[src/rtl/imem_boot_loader.sv]
// Boot loader: parses a length-prefixed, XOR-checksummed byte stream into 32-bit
// instruction-memory writes and releases the core reset after a good image.
// Optional inter-byte timeout enabled by defining BOOT_TIMEOUT_EN.
module imem_boot_loader #(
    parameter int ADDR_W         = 10,
    parameter int DEPTH          = 1024,
    parameter int TIMEOUT_CYCLES = 100000
) (
    input  logic              clk,
    input  logic              rst,
    input  logic              rx_valid,
    input  logic [7:0]        rx_data,
    output logic              rx_ready,
    output logic              imem_we,
    output logic [ADDR_W-1:0] imem_addr,
    output logic [31:0]       imem_wdata,
    output logic              core_rst_n,
    output logic              done,
    output logic              error
);

    typedef enum logic [2:0] {
        LEN_LO,
        LEN_HI,
        DATA,
        CSUM,
        DONE,
        ERR
    } state_t;

    localparam logic [16:0] DEPTH_L = 17'(DEPTH);

    state_t            state;
    state_t            next_state;
    logic              accept;
    logic [7:0]        len_lo;
    logic [15:0]       frame_len;
    logic [15:0]       words_left;
    logic [1:0]        byte_cnt;
    logic [23:0]       shift_reg;
    logic [ADDR_W-1:0] wr_ptr;
    logic [7:0]        csum;
    logic              word_done;
    logic              waiting;
    logic              timed_out;

    assign accept    = rx_valid && rx_ready;
    assign frame_len = {rx_data, len_lo};
    assign word_done = accept && (state == DATA) && (byte_cnt == 2'd3);
    assign waiting   = (state == LEN_HI) || (state == DATA) || (state == CSUM);

`ifdef BOOT_TIMEOUT_EN
    localparam int TO_W = $clog2(TIMEOUT_CYCLES + 1);
    localparam logic [TO_W-1:0] TO_LAST = TO_W'(TIMEOUT_CYCLES - 1);

    logic [TO_W-1:0] idle_cnt;

    // Idle-cycle counter only runs mid-frame; a new frame may take arbitrarily long to start.
    always_ff @(posedge clk or negedge rst) begin
        if (!rst) begin
            idle_cnt <= '0;
        end else if (!waiting || accept) begin
            idle_cnt <= '0;
        end else begin
            idle_cnt <= idle_cnt + TO_W'(1);
        end
    end

    assign timed_out = waiting && !accept && (idle_cnt == TO_LAST);
`else
    assign timed_out = 1'b0;
`endif

    always_comb begin
        rx_ready = 1'b0;
        case (state)
            LEN_LO, LEN_HI, DATA, CSUM: rx_ready = 1'b1;
            default:                    rx_ready = 1'b0;
        endcase
    end

    always_comb begin
        next_state = state;
        case (state)
            LEN_LO: begin
                if (accept) next_state = LEN_HI;
            end
            LEN_HI: begin
                if (accept) begin
                    if ({1'b0, frame_len} > DEPTH_L) begin
                        next_state = ERR;
                    end else if (frame_len == 16'd0) begin
                        next_state = CSUM;
                    end else begin
                        next_state = DATA;
                    end
                end
            end
            DATA: begin
                if (word_done && (words_left == 16'd1)) next_state = CSUM;
            end
            CSUM: begin
                if (accept) next_state = (rx_data == csum) ? DONE : ERR;
            end
            DONE:    next_state = DONE;
            ERR:     next_state = ERR;
            default: next_state = ERR;
        endcase
        if (timed_out) next_state = ERR;
    end

    // Status outputs are registered from the next state so they rise one cycle after the deciding byte.
    always_ff @(posedge clk or negedge rst) begin
        if (!rst) begin
            state      <= LEN_LO;
            done       <= 1'b0;
            error      <= 1'b0;
            core_rst_n <= 1'b0;
        end else begin
            state      <= next_state;
            done       <= (next_state == DONE);
            error      <= (next_state == ERR);
            core_rst_n <= (next_state == DONE);
        end
    end

    // The checksum covers the count bytes and every data byte, but not the checksum byte itself.
    always_ff @(posedge clk or negedge rst) begin
        if (!rst) begin
            csum       <= 8'd0;
            len_lo     <= 8'd0;
            words_left <= 16'd0;
        end else if (accept) begin
            if (state != CSUM) csum <= csum ^ rx_data;
            if (state == LEN_LO) len_lo <= rx_data;
            if (state == LEN_HI) words_left <= frame_len;
            if (word_done) words_left <= words_left - 16'd1;
        end
    end

    // Bytes arrive LSB first, so shifting right leaves byte 0 in the low lane.
    always_ff @(posedge clk or negedge rst) begin
        if (!rst) begin
            byte_cnt   <= 2'd0;
            shift_reg  <= 24'd0;
            wr_ptr     <= '0;
            imem_we    <= 1'b0;
            imem_addr  <= '0;
            imem_wdata <= 32'd0;
        end else begin
            imem_we <= word_done;
            if (accept && (state == DATA)) begin
                byte_cnt <= byte_cnt + 2'd1;
                if (byte_cnt != 2'd3) begin
                    shift_reg <= {rx_data, shift_reg[23:8]};
                end else begin
                    imem_wdata <= {rx_data, shift_reg};
                    imem_addr  <= wr_ptr;
                    wr_ptr     <= wr_ptr + ADDR_W'(1);
                end
            end
        end
    end

endmodule

[config.mk]
export PLATFORM = asap7
export DESIGN_NAME = imem_boot_loader
export DESIGN_NICKNAME = d
export VERILOG_FILES = /design/src/rtl/imem_boot_loader.sv
export SDC_FILE = /design/constraint.sdc
export NUM_CORES = 1
export LEC_CHECK = 0
export BUFFER_PORTS_ARGS = -buffer_cell BUFx2_ASAP7_75t_R
export CAP_MARGIN = 5
export CORE_ASPECT_RATIO = 1.2
export CORE_MARGIN = 1.5
export CORE_UTILIZATION = 54
export CORNER = WC
export DETAILED_ROUTE_END_ITERATION = 16
export PLACE_DENSITY = 0.76
export SETUP_SLACK_MARGIN = 10.0
export SYNTH_ARGS = -nofsm -noshare
export SYNTH_HDL_FRONTEND = slang
export SYNTH_SLANG_ARGS = --single-unit
export TNS_END_PERCENT = 50
[constraint.sdc]
# times in ps, capacitances in fF
create_clock -name clk -period 550 [get_ports clk]
set_input_delay 27.5 -clock clk [delete_from_list [all_inputs] [get_ports clk]]
set_output_delay 27.5 -clock clk [all_outputs]
set_load 0.5 [all_outputs]
==> impl_metrics.tcl, run 1 <==
set metrics [dict create \
    clock_skew_ps 7.35 \
    synth_cells 515 \
    critical_path.cell_chain "OR2x2 > OR5x1 > BUFx6f > INVx4 > BUFx10 > OA21x2" \
    regArea_um2 44.0 \
    largest_register_ffs 32 \
    drc_errors 0 \
    finalCriticalPeriod_ps 537 \
    coreArea_um2 143 \
    ys.flop_type "DFFASRHQNx1" \
    cts_buffers 17 \
    yosysWarnings 1 \
    drv_cap 0 \
    grt_pass1_vias 4840 \
    timing_worst_setup_path_type "flop to flop" \
    fin_tns_setup_ps 0 \
    slew_viol_final 0 \
    fp.dieW_um 14.1 \
    routedWlPerCell_um 1.81 \
    dpl.hpwl_um 999 \
    layout.filler_cells 722 \
    finalWeightedCongestion 0.532 \
    cts_tree "built" \
    clk_pin_slew_ps 22 \
    start_util 0.556 \
    cts_sinks 116 \
    power.density_nw_per_um2 4090 \
    clockRootBuffer "BUFx4" \
    routed_wl_um 1480 \
    peakVddDrop_mv 2.82 \
    path_buf_inv 3 \
    rsz0062_at_grt "no" \
    syn2layout_area_growth_pct 22.2 \
    viasPerCell 6.35 \
    fmax_mhz 1860 \
    worstMarginPinSlew_ps 258 \
    worstSetupEndpointType "flop" \
    clock_path_buffers 2 \
    drt-initial-drc-count 137 \
    outcome "finished clean" \
    dieHeight_um 16.3 \
    crit_family "buffers and inverters" \
    drive_above_1_share 0.331 \
    hp-class "input port to flop" \
    ys_ff_latch 116 \
    path_max_fanout 78 \
    diodes 0 \
    synthArstFlopShare 1.00 \
    clk_latency_ps 121 \
    grt_pass1_wl_um 2360 \
    p_int_uw 289 \
    start_kind "flop" \
    switching_share 0.273 \
    firstDrtPassIters 4 \
    arrival_ps 624 \
    worstPathRequired_ps 637 \
    mostFrequentLayoutCells "DFFASRHQNx1, TIEHIx1, BUFx2, INVx1, NAND2x1" \
    grt_max_degree 81 \
    grtUsageTotal 0.0801 \
    cts-htree-levels 4 \
    ys_seq_area_frac 0.552 \
    core.rowCount 48 \
    die_area_um2 230 \
    port_buffers 57 \
    pwr-share-seq 0.409 \
    p_leak_uw 0.970 \
    slew_headroom 0.194 \
    post-route-period-util 0.977 \
    pre_cts_slack_ps -22.1 \
    finalHoldViolations 0 \
    synth_area_per_cell_um2 0.155 \
    power_frac_clock 0.516 \
    ant_nets 0 \
    vias 5188 \
    setup_viol 0 \
    fin_ws_ps 12.7 \
    cpPeakStageDelay_ps 96 \
    overflow 0 \
    synth.cell_area_um2 79.7 \
    switchingPower_uw 109 \
    nets 720 \
    cp_slowest_cell "DFFASRHQNx1" \
    ys_types 28 \
    combPwrFrac 0.075 \
    io_pins 58 \
    multi_input_area_um2 30.3 \
]
[through the flow]
| step | total power (µW) | utilization | area [µm²] | instances | hold WS, ps |
|---|---|---|---|---|---|
| finish | 399 | 0.679 | 97.4 | 817 | 4.26 |
| global route | 410 | 0.679 | 97.4 | 817 | 0.227 |
| CTS | 401 | 0.678 | 97.3 | 816 | 1.11 |
| detailed placement | 194 | 0.631 | 90.5 | 763 | 80.9 |
| global placement | 194 | 0.631 | 90.5 | 763 | 83.3 |
| floorplan | 182 | - | 84.7 | 630 | -0.748 |
[final cells by class]
cell class	count	share of cell area
sequential	116	0.451
multi-input combinational	295	0.311
timing repair buffer	89	0.0714
tie	116	0.0521
clock buffer	18	0.0367
inverter	74	0.0337
tap	96	0.0287
clock inverter	13	0.0148
[cell families after synthesis]
kind of cell,synth area share
XOR/XNOR,0.0503
buffers and inverters,0.0673
flip-flops,0.552
other,0.000549
AO/OA/AOI/OAI,0.160
AND/OR/NAND/NOR,0.170
[path summary, 6_finish.rpt]
check | startpoint | to | slack, ps | cells past startpoint
max | byte_cnt[1] | imem_wdata[9] | 13 | 6
min | rx_data[7] | imem_wdata[31] | 4 | 4
max reg2reg | byte_cnt[1] | imem_wdata[9] | 13 | 6
min reg2reg | shift_reg[4] | shift_reg[4] | 86 | 1
max in group asynchronous | rst | csum[3] | 451 | 5
min in group asynchronous | rst | done | 11 | 5
[power by group through the flow]
| stage | clock network, µW | logic, µW | registers [µW] |
|---|---|---|---|
| 2_1_floorplan | 0 | 16.2 | 166 |
| 3_3_place_gp | 0 | 27.2 | 166 |
| 3_5_place_dp | 0 | 27.5 | 167 |
| 4_1_cts | 207 | 30.0 | 163 |
| 5_1_grt | 215 | 32.1 | 163 |
| 6_report | 206 | 29.9 | 163 |
[worst reg2reg max path, stage by stage, from the launching register on]
cell and delay, ps:
DFFASRHQNx1 96, OR2x2 48, OR5x1 87, BUFx6f 51, INVx4 42, BUFx10 62
OA21x2 117
[Yosys cell counts, types with 3 or more instances]
master / n / area, µm²
AND3x1: 12 / 1.05
OR3x1: 6 / 0.525
OR5x1: 3 / 0.350
AOI21x1: 16 / 1.87
AND2x2: 40 / 3.50
OR4x1: 3 / 0.306
BUFx2: 28 / 2.04
XNOR2x2: 20 / 3.21
OA211x2: 3 / 0.350
OA222x2: 3 / 0.525
NOR2x1: 26 / 2.27
AO221x1: 8 / 1.17
OAI21x1: 4 / 0.467
AND4x1: 9 / 0.919
XOR2x2: 5 / 0.802
INVx1: 74 / 3.24
OA21x2: 44 / 4.49
AO21x1: 36 / 3.15
DFFASRHQNx1: 116 / 44.0
NAND2x1: 46 / 4.02
AND5x1: 4 / 0.467
[routing by layer]
| layer | share of wire | wire length, µm | GRT usage | up-vias |
|---|---|---|---|---|
| M3 | 0.54 | 795 | 0.172 | 314 |
| M1 | - | - | - | 1942 |
| M6 | 0 | 0 | 0 | 0 |
| M2 | 0.34 | 501 | 0.174 | 2878 |
| M5 | 0.027 | 40 | 0.0246 | 0 |
| M4 | 0.094 | 138 | 0.0199 | 54 |
| M7 | 0 | 0 | 0 | - |
[what timing repair did]
action / in CTS / in global routing
pin swaps: 0 / 0
hold buffers: 22 / 0
setup buffers: 0 / 1
endpoints found under the setup margin: 44 / 41
endpoints found under the hold margin: 121 / 0
(Power assumes the default switching activity.)
==> run 2, diff against run 1 <==
--- a/config.mk
+++ b/config.mk
@@ -8,7 +8,7 @@
 export BUFFER_PORTS_ARGS = -buffer_cell BUFx2_ASAP7_75t_R
 export CAP_MARGIN = 5
 export CORE_ASPECT_RATIO = 1.2
-export CORE_MARGIN = 1.5
+export CORE_MARGIN = 2
 export CORE_UTILIZATION = 54
 export CORNER = WC
 export DETAILED_ROUTE_END_ITERATION = 16
==> impl_metrics.tcl, run 2 (same netlist as run 1, synthesis figures left out) <==
set metrics [dict create \
    hold_depth 4 \
    finalWeightedCongestion 0.544 \
    multi_input_area_um2 30.3 \
    rsz0062_at_grt "no" \
    grt_pass1_wl_um 2340 \
    hp-start "rx_data[5]" \
    overflow 0 \
    die_area_um2 261 \
    cts-htree-levels 4 \
    path_max_fanout 28 \
    cts_buffers 17 \
    core.rowCount 48 \
    firstDrtPassIters 4 \
    combPwrFrac 0.075 \
    drive_above_1_share 0.338 \
    reg2reg_to "error" \
    crit_family "simple AND/OR/NAND/NOR gates" \
    layout.filler_cells 734 \
    worstMarginPinSlew_ps 173 \
    routedWlPerCell_um 1.73 \
    worstPathRequired_ps 643 \
    cts_tree "built" \
    clockRootBuffer "BUFx4" \
    cts_sinks 116 \
    clock_path_buffers 2 \
    start_kind "flop" \
    switchingPower_uw 97.7 \
    diodes 0 \
    timing_worst_setup_path_type "flop to flop" \
    vias 5103 \
    mostFrequentLayoutCells "DFFASRHQNx1, TIEHIx1, BUFx2, INVx1, NAND2x1" \
    clk_latency_ps 120 \
    finalHoldViolations 0 \
    arrival_ps 618 \
    port_buffers 57 \
    outcome "finished clean" \
    finalNonFillerCells 824 \
    start_util 0.558 \
    viasPerCell 6.19 \
    worstSetupEndpointType "flop" \
    fin_ws_ps 25.2 \
    grtUsageTotal 0.0677 \
    nets 726 \
    power.density_nw_per_um2 4100 \
    coreArea_um2 143 \
    pwr-share-seq 0.408 \
    slew_headroom 0.460 \
    path_buf_inv 2 \
    post-route-period-util 0.954 \
    fmax_mhz 1910 \
    drv_cap 0 \
    dpl.hpwl_um 1020 \
    slew_viol_final 0 \
    critical_path.cell_chain "OR2x2 > OR5x1 > BUFx5 > INVx5 > AND4x1 > OR3x1 > AO221x1 > AND2x2" \
    p_leak_uw 0.975 \
    power_frac_clock 0.517 \
    cp_slowest_cell "DFFASRHQNx1" \
    timing.rr.start "byte_cnt[0]" \
    grt_max_degree 66 \
    hp-class "input port to flop" \
    regArea_um2 44.0 \
    cpPeakStageDelay_ps 100 \
    min_to "imem_wdata[29]" \
    drc_errors 0 \
    p_int_uw 302 \
    fp.dieW_um 15.1 \
    routed_wl_um 1430 \
    pre_cts_slack_ps -12.9 \
    ff2ff_path_depth 8 \
    reg2reg_slack_ps 25 \
    clock_skew_ps 8.10 \
    switching_share 0.244 \
    clk_pin_slew_ps 21 \
    io_pins 58 \
    setup_viol 0 \
    dieHeight_um 17.3 \
    finalCriticalPeriod_ps 525 \
    drt-initial-drc-count 177 \
    largest_register_ffs 32 \
    ant_nets 0 \
    syn2layout_area_growth_pct 22.5 \
    placedCellCount 766 \
    peakVddDrop_mv 3.61 \
    grt_pass1_vias 4799 \
]
run 2: cell count changes in the layout (fill, tap and decap cells not counted), moves of 2 or more:
cell    change
BUFx10      -2
BUFx2       +8
BUFx3       +4
BUFx6f      -2
BUFx8       +5
INVx3       +2
INVx4       -3
INVx5       -3
run 2: worst max-delay path by stage:
stage / slack (ps) / cells after the start / endpoint / startpoint
3_5_place_dp: -13 / 7 / imem_wdata[27] / byte_cnt[0]
3_3_place_gp: 5 / 7 / imem_wdata[31] / byte_cnt[0]
2_1_floorplan: 13 / 7 / wr_ptr[9] / byte_cnt[0]
4_1_cts: 5 / 8 / error / byte_cnt[0]
5_1_grt: 13 / 8 / error / byte_cnt[0]
6_report: 25 / 8 / error / byte_cnt[0]
run 2: final cells by class:
class / instances / area share
flip-flops and latches: 116 / 0.450
multi-input cells: 295 / 0.310
repair buffers: 95 / 0.0745
tie cells: 116 / 0.0519
clock buffers: 25 / 0.0446
inverters: 74 / 0.0337
well taps: 96 / 0.0287
clock inverters: 7 / 0.00582
run 2: power by group through the flow:
stage / Combinational (µW) / Sequential, µW / Clock (µW)
global placement: 27.1 / 166 / 0
detailed placement: 27.5 / 166 / 0
finish: 30.0 / 163 / 207
floorplan: 16.2 / 166 / 0
CTS: 30.1 / 163 / 210
global route: 32.2 / 163 / 217
run 2: worst reg2reg max path: cells and delay by family, from the launching register on:
| kind | cells | stage delay [ps] |
|---|---|---|
| compound gates | 1 | 41 |
| buf+inv | 2 | 105 |
| flops | 1 | 100 |
| simple gates | 5 | 252 |
run 2: layer usage:
metal | global-route usage | up-vias | wire, µm
M7 | 0 | - | 0
M6 | 0 | 0 | 0
M5 | 0.0163 | 0 | 34
M4 | 0.0236 | 44 | 125
M3 | 0.141 | 270 | 747
M2 | 0.148 | 2834 | 522
M1 | - | 1955 | -
run 2: through the flow:
stage | util | hold WS (ps) | cell area, µm² | total power [µW] | TNS (ps)
after floorplan | - | -0.748 | 84.7 | 182 | 0
after detailed placement | 0.635 | 72.1 | 90.6 | 194 | -122
after global placement | 0.635 | 71.0 | 90.6 | 193 | 0
final | 0.684 | 6.28 | 97.7 | 400 | 0
after CTS | 0.682 | 0.389 | 97.4 | 403 | 0
after global routing | 0.684 | 1.83 | 97.7 | 413 | 0
run 2: repair_timing:
item / CTS / global route
hold buffers: 23 / 1
setup buffers: 0 / 2
hold endpoints to repair: 106 / 1
setup endpoints to repair: 44 / 50
cloned: 0 / 0
==> run 3, diff against run 2 <==
--- a/config.mk
+++ b/config.mk
@@ -9,10 +9,11 @@
 export CAP_MARGIN = 5
 export CORE_ASPECT_RATIO = 1.2
 export CORE_MARGIN = 2
-export CORE_UTILIZATION = 54
+export CORE_UTILIZATION = 25
 export CORNER = WC
 export DETAILED_ROUTE_END_ITERATION = 16
-export PLACE_DENSITY = 0.76
+export HOLD_SLACK_MARGIN = 6.0
+export PLACE_DENSITY = 0.42
 export SETUP_SLACK_MARGIN = 10.0
 export SYNTH_ARGS = -nofsm -noshare
 export SYNTH_HDL_FRONTEND = slang
==> impl_metrics.tcl, run 3 (same netlist as run 1, synthesis figures left out) <==
set metrics [dict create \
    outcome "finished clean" \
    diodes 0 \
    finalCriticalPeriod_ps 530 \
    timing.rr.start "byte_cnt[0]" \
    grt_pass1_wl_um 2740 \
    critical_path.cell_chain "OR2x2 > OR5x1 > BUFx2 > BUFx2 > AND2x2 > AO21x1 > AO222x2" \
    cts_tree "built" \
    reg2reg_to "words_left[2]" \
    viasPerCell 5.94 \
    placedCellCount 811 \
    routed_wl_um 1750 \
    mostFrequentLayoutCells "DFFASRHQNx1, TIEHIx1, BUFx2, INVx1, NAND2x1" \
    start_kind "flop" \
    slew_headroom 0.180 \
    nets 727 \
    cp_slowest_cell "DFFASRHQNx1" \
    placed_cell_area_um2 91.9 \
    hp-class "input port to flop" \
    slew_viol_final 0 \
    grtUsageTotal 0.0453 \
    clock_skew_ps 8.69 \
    finalNonFillerCells 871 \
    dpl.hpwl_um 1170 \
    routedWlPerCell_um 2.01 \
    layout.filler_cells 1500 \
    worstSetupEndpointType "flop" \
    die_area_um2 478 \
    drt-initial-drc-count 137 \
    m4_length_um 106 \
    worstPathRequired_ps 659 \
    drc_errors 0 \
    vias 5171 \
    final_area_um2 99.4 \
    crit_family "simple AND/OR/NAND/NOR gates" \
    power.density_nw_per_um2 4190 \
    cts-htree-levels 4 \
    finalHoldViolations 0 \
    start_util 0.257 \
    m3WireLength_um 883 \
    cts_buffers 17 \
    path_max_fanout 23 \
    drive_above_1_share 0.339 \
    path_buf_inv 2 \
    core.rowCount 71 \
    arrival_ps 639 \
    timing_worst_setup_path_type "flop to flop" \
    clk_pin_slew_ps 23 \
    fp.dieW_um 20.3 \
    routedLengthm2_um 726 \
    ant_nets 0 \
    largest_register_ffs 32 \
    firstDrtPassIters 2 \
    fin_tns_setup_ps 0 \
    clock_path_buffers 2 \
    grt_max_degree 79 \
    min_to "imem_wdata[27]" \
    dieHeight_um 23.6 \
    multi_input_area_um2 30.3 \
    p_leak_uw 0.981 \
    holdWs_ps 13.6 \
    post-route-period-util 0.963 \
    coreArea_um2 311 \
    cpPeakStageDelay_ps 103 \
    syn2layout_area_growth_pct 24.7 \
    grt_pass1_vias 4800 \
    hold_depth 4 \
    worstMarginPinSlew_ps 262 \
    reg2reg_slack_ps 20 \
    port_buffers 57 \
    cts_sinks 116 \
    crit_path_frequent_cell "BUFx2" \
    setup_viol 0 \
    fmax_mhz 1890 \
    regArea_um2 44.0 \
    ff2ff_path_depth 7 \
    clk_latency_ps 122 \
    drv_cap 0 \
    total_power_uw 416 \
    peakVddDrop_mv 1.41 \
    io_pins 58 \
    clockRootBuffer "BUFx4" \
    overflow 0 \
    finalWeightedCongestion 0.534 \
    rsz0062_at_grt "yes" \
    hp-start "rx_data[3]" \
]
## run 3: per-stage QoR
stage                     setup WS [ps]   util
after global routing               8.30  0.320
after global placement             25.2  0.296
final                              20.4  0.320
after floorplan                    13.3      -
after CTS                          14.2  0.319
after detailed placement           18.5  0.296
## run 3: worst max-delay path by stage
stage / from / endpoint / slack [ps] / cells after the start
after floorplan: byte_cnt[0] / wr_ptr[9] / 13 / 7
after global placement: byte_cnt[0] / imem_wdata[6] / 25 / 6
after detailed placement: byte_cnt[0] / imem_wdata[6] / 18 / 6
after CTS: byte_cnt[0] / imem_wdata[6] / 14 / 6
after global routing: byte_cnt[0] / error / 8 / 8
final: byte_cnt[0] / words_left[2] / 20 / 7
## run 3: area by class of cell
| class | instances | area share |
|---|---|---|
| Sequential cell | 116 | 0.442 |
| Multi-Input combinational cell | 295 | 0.305 |
| Timing Repair Buffer | 96 | 0.0741 |
| Tie cell | 116 | 0.0511 |
| Clock buffer | 23 | 0.0446 |
| Tap cell | 142 | 0.0417 |
| Inverter | 74 | 0.0330 |
| Clock inverter | 9 | 0.00792 |
## run 3: worst register-to-register path, stage by stage (launching register included)
cell and delay [ps]:
DFFASRHQNx1 103, OR2x2 51, OR5x1 79, BUFx2 51, BUFx2 75, AND2x2 65
AO21x1 35, AO222x2 60
## run 3: per-layer routing
layer	vias up	part of all wire	track usage
M3	189	0.50	0.0921
M4	32	0.061	0.0120
M2	2993	0.41	0.103
M6	0	0	0
M1	1957	-	-
M5	0	0.020	0.0132
M7	-	0	0
## run 3: where the power goes
part | internal (µW) | switching [µW]
combinational | 13.0 | 17.3
sequential | 160 | 3.08
clock | 136 | 86.0
total | 309 | 106
## run 3: what timing repair did
item,in CTS,in global routing
hold endpoints to repair,120,2
setup buffers,0,0
hold buffers,26,2
setup endpoints to repair,0,32
